## src/rtl/load_store_unit.sv

```systemverilog
// rtl/load_store_unit.sv - data-memory stage for lw/lb/lbu/sw/sb with req/ready handshake
// Optional: define LSU_MISALIGN_CHECK_EN to reject word accesses with address[1:0] != 0.
module load_store_unit #(
  parameter int ADDR_WIDTH = 32
) (
  input  logic                  clk,
  input  logic                  rst,
  input  logic                  start,
  input  logic                  memRead,
  input  logic                  memWrite,
  input  logic [2:0]            funct3,
  input  logic [ADDR_WIDTH-1:0] address,
  input  logic [31:0]           writeData,
  output logic                  busy,
  output logic                  done,
  output logic                  error,
  output logic [31:0]           loadData,
  output logic                  memReq,
  output logic                  memWe,
  output logic [ADDR_WIDTH-1:0] memAddr,
  output logic [31:0]           memWdata,
  output logic [3:0]            memWstrb,
  input  logic                  memReady,
  input  logic [31:0]           memRdata
);

  typedef enum logic [1:0] {IDLE, REQ, RESP} state_t;

  state_t      state, state_next;
  logic [2:0]  funct3_q;
  logic [1:0]  lane_q;
  logic        err_q;
  logic        accept;
  logic        access_ok;
  logic [7:0]  lane_byte;
  logic [31:0] load_ext;

  assign busy   = (state != IDLE);
  assign memReq = (state == REQ);
  assign done   = (state == RESP);
  assign error  = (state == RESP) && err_q;
  assign accept = (state == IDLE) && start && (memRead || memWrite);

  // memWrite takes priority, so an lbu encoding with memWrite set is a bad store
  always_comb begin
    access_ok = (funct3 == 3'b000) || (funct3 == 3'b010) ||
                ((funct3 == 3'b100) && !memWrite);
`ifdef LSU_MISALIGN_CHECK_EN
    if ((funct3 == 3'b010) && (address[1:0] != 2'b00)) begin
      access_ok = 1'b0;
    end
`else
`endif
  end

  always_comb begin
    state_next = state;
    case (state)
      IDLE: if (accept) state_next = access_ok ? REQ : RESP;
      REQ:  if (memReady) state_next = RESP;
      RESP: state_next = IDLE;
      default: state_next = IDLE;
    endcase
  end

  always_comb begin
    lane_byte = 8'h00;
    case (lane_q)
      2'd0: lane_byte = memRdata[7:0];
      2'd1: lane_byte = memRdata[15:8];
      2'd2: lane_byte = memRdata[23:16];
      2'd3: lane_byte = memRdata[31:24];
      default: lane_byte = 8'h00;
    endcase
    case (funct3_q)
      3'b000:  load_ext = {{24{lane_byte[7]}}, lane_byte};
      3'b100:  load_ext = {24'h000000, lane_byte};
      default: load_ext = memRdata;
    endcase
  end

  always_ff @(posedge clk) begin
    if (rst) begin
      state    <= IDLE;
      funct3_q <= 3'b000;
      lane_q   <= 2'b00;
      err_q    <= 1'b0;
      loadData <= 32'h0;
      memWe    <= 1'b0;
      memAddr  <= '0;
      memWdata <= 32'h0;
      memWstrb <= 4'b0000;
    end else begin
      state <= state_next;
      if (accept) begin
        funct3_q <= funct3;
        lane_q   <= address[1:0];
        err_q    <= !access_ok;
        // Rejected accesses leave the memory-side outputs untouched
        if (access_ok) begin
          memAddr <= {address[ADDR_WIDTH-1:2], 2'b00};
          memWe   <= memWrite;
          if (!memWrite) begin
            memWdata <= 32'h0;
            memWstrb <= 4'b0000;
          end else if (funct3 == 3'b010) begin
            memWdata <= writeData;
            memWstrb <= 4'b1111;
          end else begin
            memWdata <= {4{writeData[7:0]}};
            memWstrb <= 4'b0001 << address[1:0];
          end
        end
      end
      if ((state == REQ) && memReady && !memWe) begin
        loadData <= load_ext;
      end
    end
  end

endmodule
```

## config.mk

```make
export PLATFORM = ihp-sg13g2
export DESIGN_NAME = load_store_unit
export DESIGN_NICKNAME = d
export VERILOG_FILES = /design/src/rtl/load_store_unit.sv
export SDC_FILE = /design/constraint.sdc
export NUM_CORES = 1
export LEC_CHECK = 0
export BUFFER_PORTS_ARGS = -buffer_cell sg13g2_buf_2
export CAP_MARGIN = 30
export CORE_ASPECT_RATIO = 1.25
export CORE_MARGIN = 30
export CORE_UTILIZATION = 47
export CTS_CLUSTER_SIZE = 5
export DETAILED_ROUTE_END_ITERATION = 8
export HOLD_SLACK_MARGIN = 0.15
export PLACE_DENSITY = 0.9
export SLEW_MARGIN = 30
export SYNTH_ARGS = -nofsm -noshare
export SYNTH_HDL_FRONTEND = slang
export SYNTH_SLANG_ARGS = --single-unit
```

## constraint.sdc

```tcl
create_clock -name clk -period 1.1 [get_ports clk]
set_clock_uncertainty 0.15 [all_clocks]
set_input_delay 0.055 -clock clk [delete_from_list [all_inputs] [get_ports clk]]
set_output_delay 0.055 -clock clk [all_outputs]
set_load 0.02 [all_outputs]
```

==> results.json, run 1 <==
{
  "clk_latency_ps": 300,
  "io_buffers": 207,
  "placed_cells": 927,
  "cp-endpoint": "loadData[8]",
  "grt_max_degree": 17,
  "finalNonFillerCells": 1096,
  "drc_errors": 0,
  "fmax_ghz": 0.7512,
  "synth.most_common_cell": "nor2b_1",
  "tap-cell-count": 0,
  "drive_gt1_frac": 0.2856,
  "yosys-top-cells-area": "dfrbpq_1 (51%), mux2_1 (12%), nor2b_1 (9.6%)",
  "dieArea_sq_mm": 0.04322,
  "synth_top_area_frac": 0.5117,
  "avgSynthCellArea_sq_um": 18.10,
  "design_area_sq_mm": 0.01702,
  "cpMaxStageDelayCell": "a221oi_1",
  "dp_hpwl_mm": 22.90,
  "max_slew.worst_pin.slew_ps": 252.1,
  "fp.dieH_um": 225.1,
  "area_growth_syn_to_layout_pct": 66.12,
  "cts_buffers": 17,
  "cts_tree": "done",
  "ios": 210,
  "fin_worst_hold_slack_ps": -179.0,
  "syn_inst": 566,
  "startpoint": "state[1]",
  "worstPathCellList": "buf_2 > nor2b_2 > nand3b_1 > buf_8 > buf_16 > buf_1 > a221oi_1",
  "synth_top_area_cell": "dfrbpq_1",
  "power_mw": 10.42,
  "fin_crit_ps": 1331,
  "regToRegSetupSlack_ps": -230,
  "synthTopCellsByCount": "nor2b_1 (108), dfrbpq_1 (107), mux2_1 (67)",
  "wl_per_cell_um": 36.27,
  "syn_area_sq_mm": 0.01024,
  "yosysWarningCount": 1,
  "grt_pass1_vias": 6408,
  "synth_cell_types": 28,
  "routabilityCongestion": 0.5768,
  "initial_core_util": 0.4792,
  "worstPathRequired_ps": 1070,
  "root_buffer": "buf_8",
  "slew_viol_final": 0,
  "grt_pass1_wl_mm": 53.60,
  "antenna_left": 0,
  "fin_crit_sh": 1.210,
  "cts_num_sinks": 107,
  "ys.flop_type": "dfrbpq_1",
  "antenna_found_initial": 0,
  "drv_cap": 0,
  "ir_drop_mv": 9.081,
  "r2r_start": "state[1]",
  "placed_cell_area_sq_mm": 0.01352,
  "vias": 6632,
  "setup-tns-final_ps": -13660,
  "status": "finished with violations",
  "drtIter0Drc": 692,
  "violations": "hold timing, fanout limit, setup timing",
  "drv_fanout": 1,
  "setup_viol": 110,
  "register_area_sq_mm": 0.005247,
  "coreArea_sq_mm": 0.02138,
  "clockBufferDepth": 2,
  "die_w_um": 192.1,
  "power_density_mw_per_mm2": 612.6,
  "wirelength_mm": 39.76,
  "routed_via_density": 6.051,
  "synth-seq-cells": 107,
  "worst_slack_ps": -231.2,
  "r2r-end": "loadData[8]",
  "nets": 1188,
  "critical_path_class": "reg2reg",
  "crit_path_max_fanout": 8,
  "grt_setup_unrepaired": "yes",
  "p_leak_nw": 470.4,
  "reg2regPathDepth": 7,
  "end_kind": "flop",
  "rows": 43,
  "clkTransAtPathRegs_ps": 30,
  "diodes": 0,
  "filler_cell_count": 693,
  "drt_first_pass_iters": 5,
  "hold_violations": 2,
  "yosysSeqAreaShare": 0.5117,
  "grt.total_usage": 0.1148,
  "cp_slowest_stage_delay_ps": 230,
  "critical_path_arrival_ps": 1300,
  "multi_input_area_sq_mm": 0.004404,
  "cts_max_level": 4,
  "start_kind": "flop",
  "slew_headroom": 0.8995,
  "grt_overflow": 0,
  "hp-class": "in2reg"
}
-- cell usage in the layout, fill, tap and decap left out, types with 28 or more instances in the layout --
| cell | n |
|---|---|
| a221oi_1 | 32 |
| buf_1 | 69 |
| buf_2 | 221 |
| nand2_1 | 42 |
| dlygate4sd3_1 | 118 |
| inv_1 | 34 |
| tiehi | 107 |
| buf_8 | 28 |
| nor2b_1 | 103 |
| dfrbpq_1 | 104 |
| mux2_1 | 67 |
-- power by group --
part           internal [mW]  switching, mW
clock network           2.29           1.25
logic                  0.786          0.630
registers               5.41         0.0494
total                   8.49           1.93
-- cell families (layout without fill, tap and decap cells) --
| kind of cell | after synthesis | count (layout) | synth area share |
|---|---|---|---|
| simple gates | 225 | 225 | 0.1939 |
| compound gates | 85 | 85 | 0.1015 |
| flops | 107 | 107 | 0.5117 |
| mux | 68 | 68 | 0.1224 |
| other cells | 2 | 109 | 0.001417 |
| buf+inv | 79 | 502 | 0.06908 |
-- routing by layer --
layer | vias up | GRT usage | wire length (um)
Metal1 | 2935 | - | -
Metal2 | 3189 | 0.2975 | 20180
Metal3 | 501 | 0.1541 | 14870
Metal4 | 7 | 0.02484 | 4689
Metal5 | - | 0 | 18
-- worst max-delay path, delay by kind of cell (launching register included) --
kind            cells  cell delay [ps]
compound gates      1              230
simple gates        2              210
buf+inv             4              380
flops               1              190
-- sequential cells by signal, summed over array words and instances, names as in the netlist --
| register | cells |
|---|---|
| memWdata | 32 |
| err_q | 1 |
| funct3_q | 3 |
| memWe | 1 |
| loadData | 32 |
| memWstrb | 4 |
| state | 2 |
| lane_q | 2 |
| memAddr | 30 |
-- timing repair --
item / in CTS / in global routing
endpoints found under the hold margin: 107 / 18
endpoints found under the setup margin: 101 / 110
pin swaps: 14 / 13
hold buffers: 117 / 2
resized for setup: 35 / 43
setup buffers: 16 / 14
-- per-stage QoR --
| step | util | setup slack, ps | hold slack (ps) |
|---|---|---|---|
| after floorplan | - | -47.74 | 10.76 |
| after global placement | 0.6320 | -57.65 | 95.79 |
| after detailed placement | 0.6323 | -82.41 | 99.67 |
| after CTS | 0.7779 | -96.29 | -201.9 |
| after global routing | 0.7960 | -276.1 | -188.3 |
| final | 0.7960 | -231.2 | -179.0 |
-- worst min-delay path by stage --
stage | startpoint | to | cells past startpoint
finish | funct3[1] | funct3_q[1] | 3
global route | funct3[1] | funct3_q[1] | 3
global placement | memRdata[14] | loadData[14] | 3
CTS | funct3[1] | funct3_q[1] | 3
detailed placement | memRdata[17] | loadData[17] | 3
floorplan | funct3[0] | funct3_q[0] | 2
-- area by class of cell --
cell class              instances  area share
clock buffers                  27     0.04830
tie cells                     109     0.04649
inverters                      29    0.009276
flip-flops and latches        107      0.3083
clock inverters                 5    0.001599
multi-input cells             378      0.2588
repair buffers                441      0.3272
No activity file was read; power rests on OpenSTA's default activity.
==> run 2, diff against run 1 <==
--- a/config.mk
+++ b/config.mk
@@ -14,6 +14,7 @@
 export DETAILED_ROUTE_END_ITERATION = 8
 export HOLD_SLACK_MARGIN = 0.15
 export PLACE_DENSITY = 0.9
+export SKIP_LAST_GASP = 1
 export SLEW_MARGIN = 30
 export SYNTH_ARGS = -nofsm -noshare
 export SYNTH_HDL_FRONTEND = slang
==> constraint.sdc (replaced) <==
create_clock -name clk -period 1.17 [get_ports clk]
set_clock_uncertainty 0.15 [all_clocks]
set_input_delay 0.0585 -clock clk [delete_from_list [all_inputs] [get_ports clk]]
set_output_delay 0.0585 -clock clk [all_outputs]
set_load 0.02 [all_outputs]
==> run 2 against run 1 <==
Net effect:
- the flow still finishes with violations (hold timing, fanout limit, setup timing)
- register-to-register slack improved by 160 ps
- clock power fell by 10%
- highest routed layer unchanged
- final area fell by 3.0%
- critical endpoint is now memWdata[9]
- setup slack improved by 120 ps
- first-iteration DRC count fell by 9.4%
- largest power group unchanged
==> results.json, run 2 (same netlist as run 1, synthesis figures left out) <==
{
  "status": "finished with violations",
  "violations": "hold timing, fanout limit, setup timing",
  "fp.dieH_um": 225.1,
  "final_cell_mix": "buf_2 (223), dlygate4sd3_1 (115), tiehi (107)",
  "vias": 6619,
  "crit_path_frequent_cell": "buf_8",
  "start_kind": "primary input",
  "die_w_um": 192.1,
  "initial_core_util": 0.4792,
  "worstPathRequired_ps": 1180,
  "cpMaxStageDelayCell": "dlygate4sd3_1",
  "drc_errors": 0,
  "startpoint": "funct3[2]",
  "register_area_sq_mm": 0.005247,
  "antenna_left": 0,
  "critical_path_class": "in2reg",
  "metal3_length_mm": 15.42,
  "wl_per_cell_um": 37.02,
  "antenna_found_initial": 0,
  "grt_max_degree": 17,
  "clk_latency_ps": 300,
  "multi_input_area_sq_mm": 0.004356,
  "cts_max_level": 4,
  "top_regs": "loadData (32), memWdata (32), memAddr (30)",
  "fin_worst_hold_slack_ps": -66.77,
  "grt_overflow": 0,
  "wirelength_mm": 39.73,
  "worstPathCellList": "buf_2 > dlygate4sd3_1 > nor4_2 > buf_8 > buf_8 > a21o_1 > mux2_1",
  "finalNonFillerCells": 1073,
  "routabilityCongestion": 0.5997,
  "clkTransAtPathRegs_ps": 30,
  "dieArea_sq_mm": 0.04322,
  "hp-start": "start",
  "ir_drop_mv": 21.84,
  "p_leak_nw": 495.3,
  "crit_path_max_fanout": 8,
  "rows": 43,
  "wl_metal2_mm": 20.10,
  "cts_num_sinks": 107,
  "io_buffers": 207,
  "grt.total_usage": 0.1142,
  "tap-cell-count": 0,
  "cts_tree": "done",
  "slew_viol_final": 0,
  "fmax_ghz": 0.7810,
  "max_slew.worst_pin.slew_ps": 289.0,
  "power_density_mw_per_mm2": 580.1,
  "cts_buffers": 17,
  "drt_first_pass_iters": 4,
  "placed_cells": 923,
  "diodes": 0,
  "cp_slowest_stage_delay_ps": 440,
  "r2r_start": "state[0]",
  "setup_viol": 68,
  "worst_slack_ps": -110.4,
  "drv_cap": 0,
  "wl_metal4_mm": 4.188,
  "root_buffer": "buf_8",
  "grt_setup_unrepaired": "yes",
  "fin_crit_ps": 1280,
  "slew_headroom": 0.8847,
  "drtIter0Drc": 627,
  "hold_violations": 1,
  "drv_fanout": 1,
  "layout_commonest_cell": "buf_2",
  "routed_via_density": 6.169,
  "fin_crit_sh": 1.094,
  "nets": 1175,
  "grt_pass1_wl_mm": 53.27,
  "grt_pass1_vias": 6369,
  "dp_hpwl_mm": 23.20,
  "drive_gt1_frac": 0.2815,
  "filler_cell_count": 704,
  "ios": 210,
  "hp-class": "in2reg",
  "area_growth_syn_to_layout_pct": 61.18,
  "critical_path_arrival_ps": 1290,
  "coreArea_sq_mm": 0.02138,
  "dp_worst_setup_slack_ps": -59.19,
  "end_kind": "flop",
  "clockBufferDepth": 2
}
## run 2: cell types whose count changed in the layout (fill, tap and decap cells not counted), sizes merged
cell         previous run  this run
buf                   350       330
dlygate4sd3           118       115
## run 2: where the power goes
group | switching (mW) | internal [mW] | total, mW
clock network | 1.13 | 2.06 | 3.19
registers | 0.0476 | 5.09 | 5.14
logic | 0.572 | 0.679 | 1.25
total | 1.75 | 7.83 | 9.58
## run 2: per-layer routing
layer,share of wire,track usage,vias up
Metal1,-,-,2891
Metal2,0.51,0.3027,3248
Metal3,0.39,0.1580,478
Metal4,0.11,0.01227,2
Metal5,0.00033,0,-
## run 2: repair_timing
action / in CTS / in global routing
setup endpoints to repair: 58 / 93
hold buffers: 115 / 2
setup buffers: 5 / 9
endpoints found under the hold margin: 106 / 5
resized for setup: 18 / 39
pin swaps: 5 / 5
## run 2: cell type report
type / count / area share
timing repair buffer: 428 / 0.3138
clock buffer: 17 / 0.04538
tie: 109 / 0.04791
inverter: 29 / 0.009560
clock inverter: 5 / 0.001648
multi-input combinational: 378 / 0.2638
sequential: 107 / 0.3178
## run 2: worst paths after layout
path / end / slack [ps] / depth (start not counted)
max: memWdata[9] / -110 / 7
min: state[1] / -70 / 5
max reg2reg: memWdata[22] / -70 / 6
min reg2reg: loadData[18] / 150 / 2
## run 2: critical path, delay by kind of cell
kind	cells	cell delay, ps
buf+inv	4	740
simple gates	1	220
mux	1	150
compound gates	1	140
## run 2: metrics by stage
step                  util  area [sq um]  hold slack, ps  TNS (ps)  total power [mW]
floorplan                -         11040           14.26    -310.7             5.655
global placement    0.6243         13350           100.4    -455.5             5.993
detailed placement  0.6243         13350           100.3     -1637             6.013
CTS                 0.7579         16200          -194.0    -550.9             9.389
global route        0.7724         16510          -58.42     -4488             9.789
finish              0.7724         16510          -66.77     -1719             9.578
==> run 3, diff against run 2 <==
--- a/config.mk
+++ b/config.mk
@@ -9,11 +9,12 @@
 export CAP_MARGIN = 30
 export CORE_ASPECT_RATIO = 1.25
 export CORE_MARGIN = 30
-export CORE_UTILIZATION = 47
+export CORE_UTILIZATION = 48
+export CTS_BUF_LIST = sg13g2_buf_8
 export CTS_CLUSTER_SIZE = 5
 export DETAILED_ROUTE_END_ITERATION = 8
 export HOLD_SLACK_MARGIN = 0.15
-export PLACE_DENSITY = 0.9
+export PLACE_DENSITY = 0.91
 export SKIP_LAST_GASP = 1
 export SLEW_MARGIN = 30
 export SYNTH_ARGS = -nofsm -noshare
==> run 3 against run 2 <==
Net effect:
- the flow finishes with violations (fanout limit, setup timing)
- sequential power barely moved
- clock power fell by 37%
- sequential cell count unchanged
- clock-buffer cell count is the same
==> results.json, run 3 (same netlist as run 1, synthesis figures left out) <==
{
  "status": "finished with violations",
  "violations": "fanout limit, setup timing",
  "top_regs": "loadData (32), memWdata (32), memAddr (30)",
  "cts_max_level": 4,
  "register_area_sq_mm": 0.005247,
  "grt.total_usage": 0.1128,
  "ios": 210,
  "crit_path_frequent_cell": "nand2b_1",
  "cp_top_family": "buffers and inverters",
  "die_w_um": 190.7,
  "drv_cap": 0,
  "final_cell_mix": "buf_2 (215), dlygate4sd3_1 (111), tiehi (107)",
  "wirelength_mm": 38.07,
  "placed_cell_area_sq_mm": 0.01333,
  "final_util": 0.7734,
  "area_growth_syn_to_layout_pct": 59.62,
  "slew_viol_final": 0,
  "grt_pass1_vias": 6269,
  "setup_viol": 95,
  "drv_fanout": 1,
  "coreArea_sq_mm": 0.02114,
  "grt_overflow": 0,
  "reg2regPathDepth": 8,
  "grt_pass1_wl_mm": 52.21,
  "fmax_ghz": 0.7991,
  "multi_input_area_sq_mm": 0.004316,
  "antenna_left": 0,
  "routabilityCongestion": 0.5880,
  "cpMaxStageDelayCell": "dlygate4sd3_1",
  "worst_slack_ps": -81.44,
  "clkTransAtPathRegs_ps": 40,
  "hp-class": "in2reg",
  "grt_max_degree": 17,
  "worstPathRequired_ps": 1130,
  "crit_buf_inv": 4,
  "initial_core_util": 0.4845,
  "routed_via_density": 5.940,
  "ir_drop_mv": 10.59,
  "cts_hold_buf": 113,
  "root_buffer": "buf_8",
  "crit_path_max_fanout": 5,
  "grt_setup_unrepaired": "yes",
  "fin_crit_sh": 1.070,
  "drtIter0Drc": 516,
  "rows": 43,
  "clockBufferDepth": 2,
  "power_density_mw_per_mm2": 513.9,
  "drt_first_pass_iters": 4,
  "cp_slowest_stage_delay_ps": 410,
  "layout_commonest_cell": "buf_2",
  "dieArea_sq_mm": 0.04258,
  "power_mw": 8.402,
  "antenna_found_initial": 0,
  "wl_per_cell_um": 35.25,
  "cts_tree": "done",
  "slew_headroom": 0.8998,
  "critical_path_depth": 7,
  "clk_latency_ps": 240,
  "design_area_sq_mm": 0.01635,
  "end_kind": "flop",
  "cts_buffers": 17,
  "hold_violations": 0,
  "start_kind": "primary input",
  "critical_path_arrival_ps": 1210,
  "io_buffers": 207,
  "max_slew.worst_pin.slew_ps": 251.3,
  "fin_crit_ps": 1251,
  "worstPathCellList": "buf_2 > dlygate4sd3_1 > nand2b_1 > buf_1 > nand2b_1 > buf_4 > mux2_1",
  "drive_gt1_frac": 0.2648,
  "fp.dieH_um": 223.3,
  "cts_num_sinks": 107,
  "setup-tns-final_ps": -5205,
  "whs_path_depth": 6,
  "vias": 6415,
  "diodes": 0,
  "dp_hpwl_mm": 23.46,
  "drc_errors": 0,
  "p_leak_nw": 479.1,
  "critical_path_class": "in2reg",
  "nets": 1182,
  "filler_cell_count": 730,
  "tap-cell-count": 0
}
-- run 3: metal layers --
layer   routed length [um]  global-route usage  vias up
Metal1                   -                   -     2916
Metal2               19590              0.2978     3037
Metal3               14480              0.1513      448
Metal4                3958             0.01968       14
Metal5                  42                   0        -
-- run 3: path summary, 6_finish.rpt --
kind	start	end	slack, ps
min	start	funct3_q[1]	100
max reg2reg	state[1]	loadData[15]	-80
min reg2reg	loadData[16]	loadData[16]	150
max	funct3[0]	memWdata[3]	-80
-- run 3: cell type report --
cell class,instances,area share
Timing Repair Buffer,435,0.3309
Sequential cell,107,0.3209
Multi-Input combinational cell,378,0.2640
Tie cell,109,0.04838
Clock buffer,17,0.02452
Inverter,29,0.009654
Clock inverter,5,0.001664
-- run 3: per-stage QoR --
step	setup slack, ps	cells	hold slack, ps
floorplan	-15.53	673	14.26
global placement	-86.79	929	100.6
detailed placement	-114.8	929	101.8
CTS	-34.14	1075	82.36
global route	-131.4	1080	98.75
finish	-81.44	1080	103.1
-- run 3: tightest hold or removal path: stages --
cell and delay (ps):
buf_2 60, inv_1 60, nor4_2 60, buf_1 110
nand2_1 60, a21oi_1 50
-- run 3: where the power goes --
part           internal [mW]  total [mW]  switching, mW
Sequential              5.08        5.13         0.0441
Combinational          0.696        1.26          0.559
Clock                   1.07        2.02          0.944
Total                   6.85        8.40           1.55
-- run 3: repair_timing --
| item | 4_1_cts | 5_1_grt |
|---|---|---|
| gates resized for setup | 22 | 41 |
| setup buffers | 11 | 9 |
| setup endpoints to repair | 89 | 103 |
| endpoints found under the hold margin | 105 | 3 |
| pin swaps | 6 | 8 |
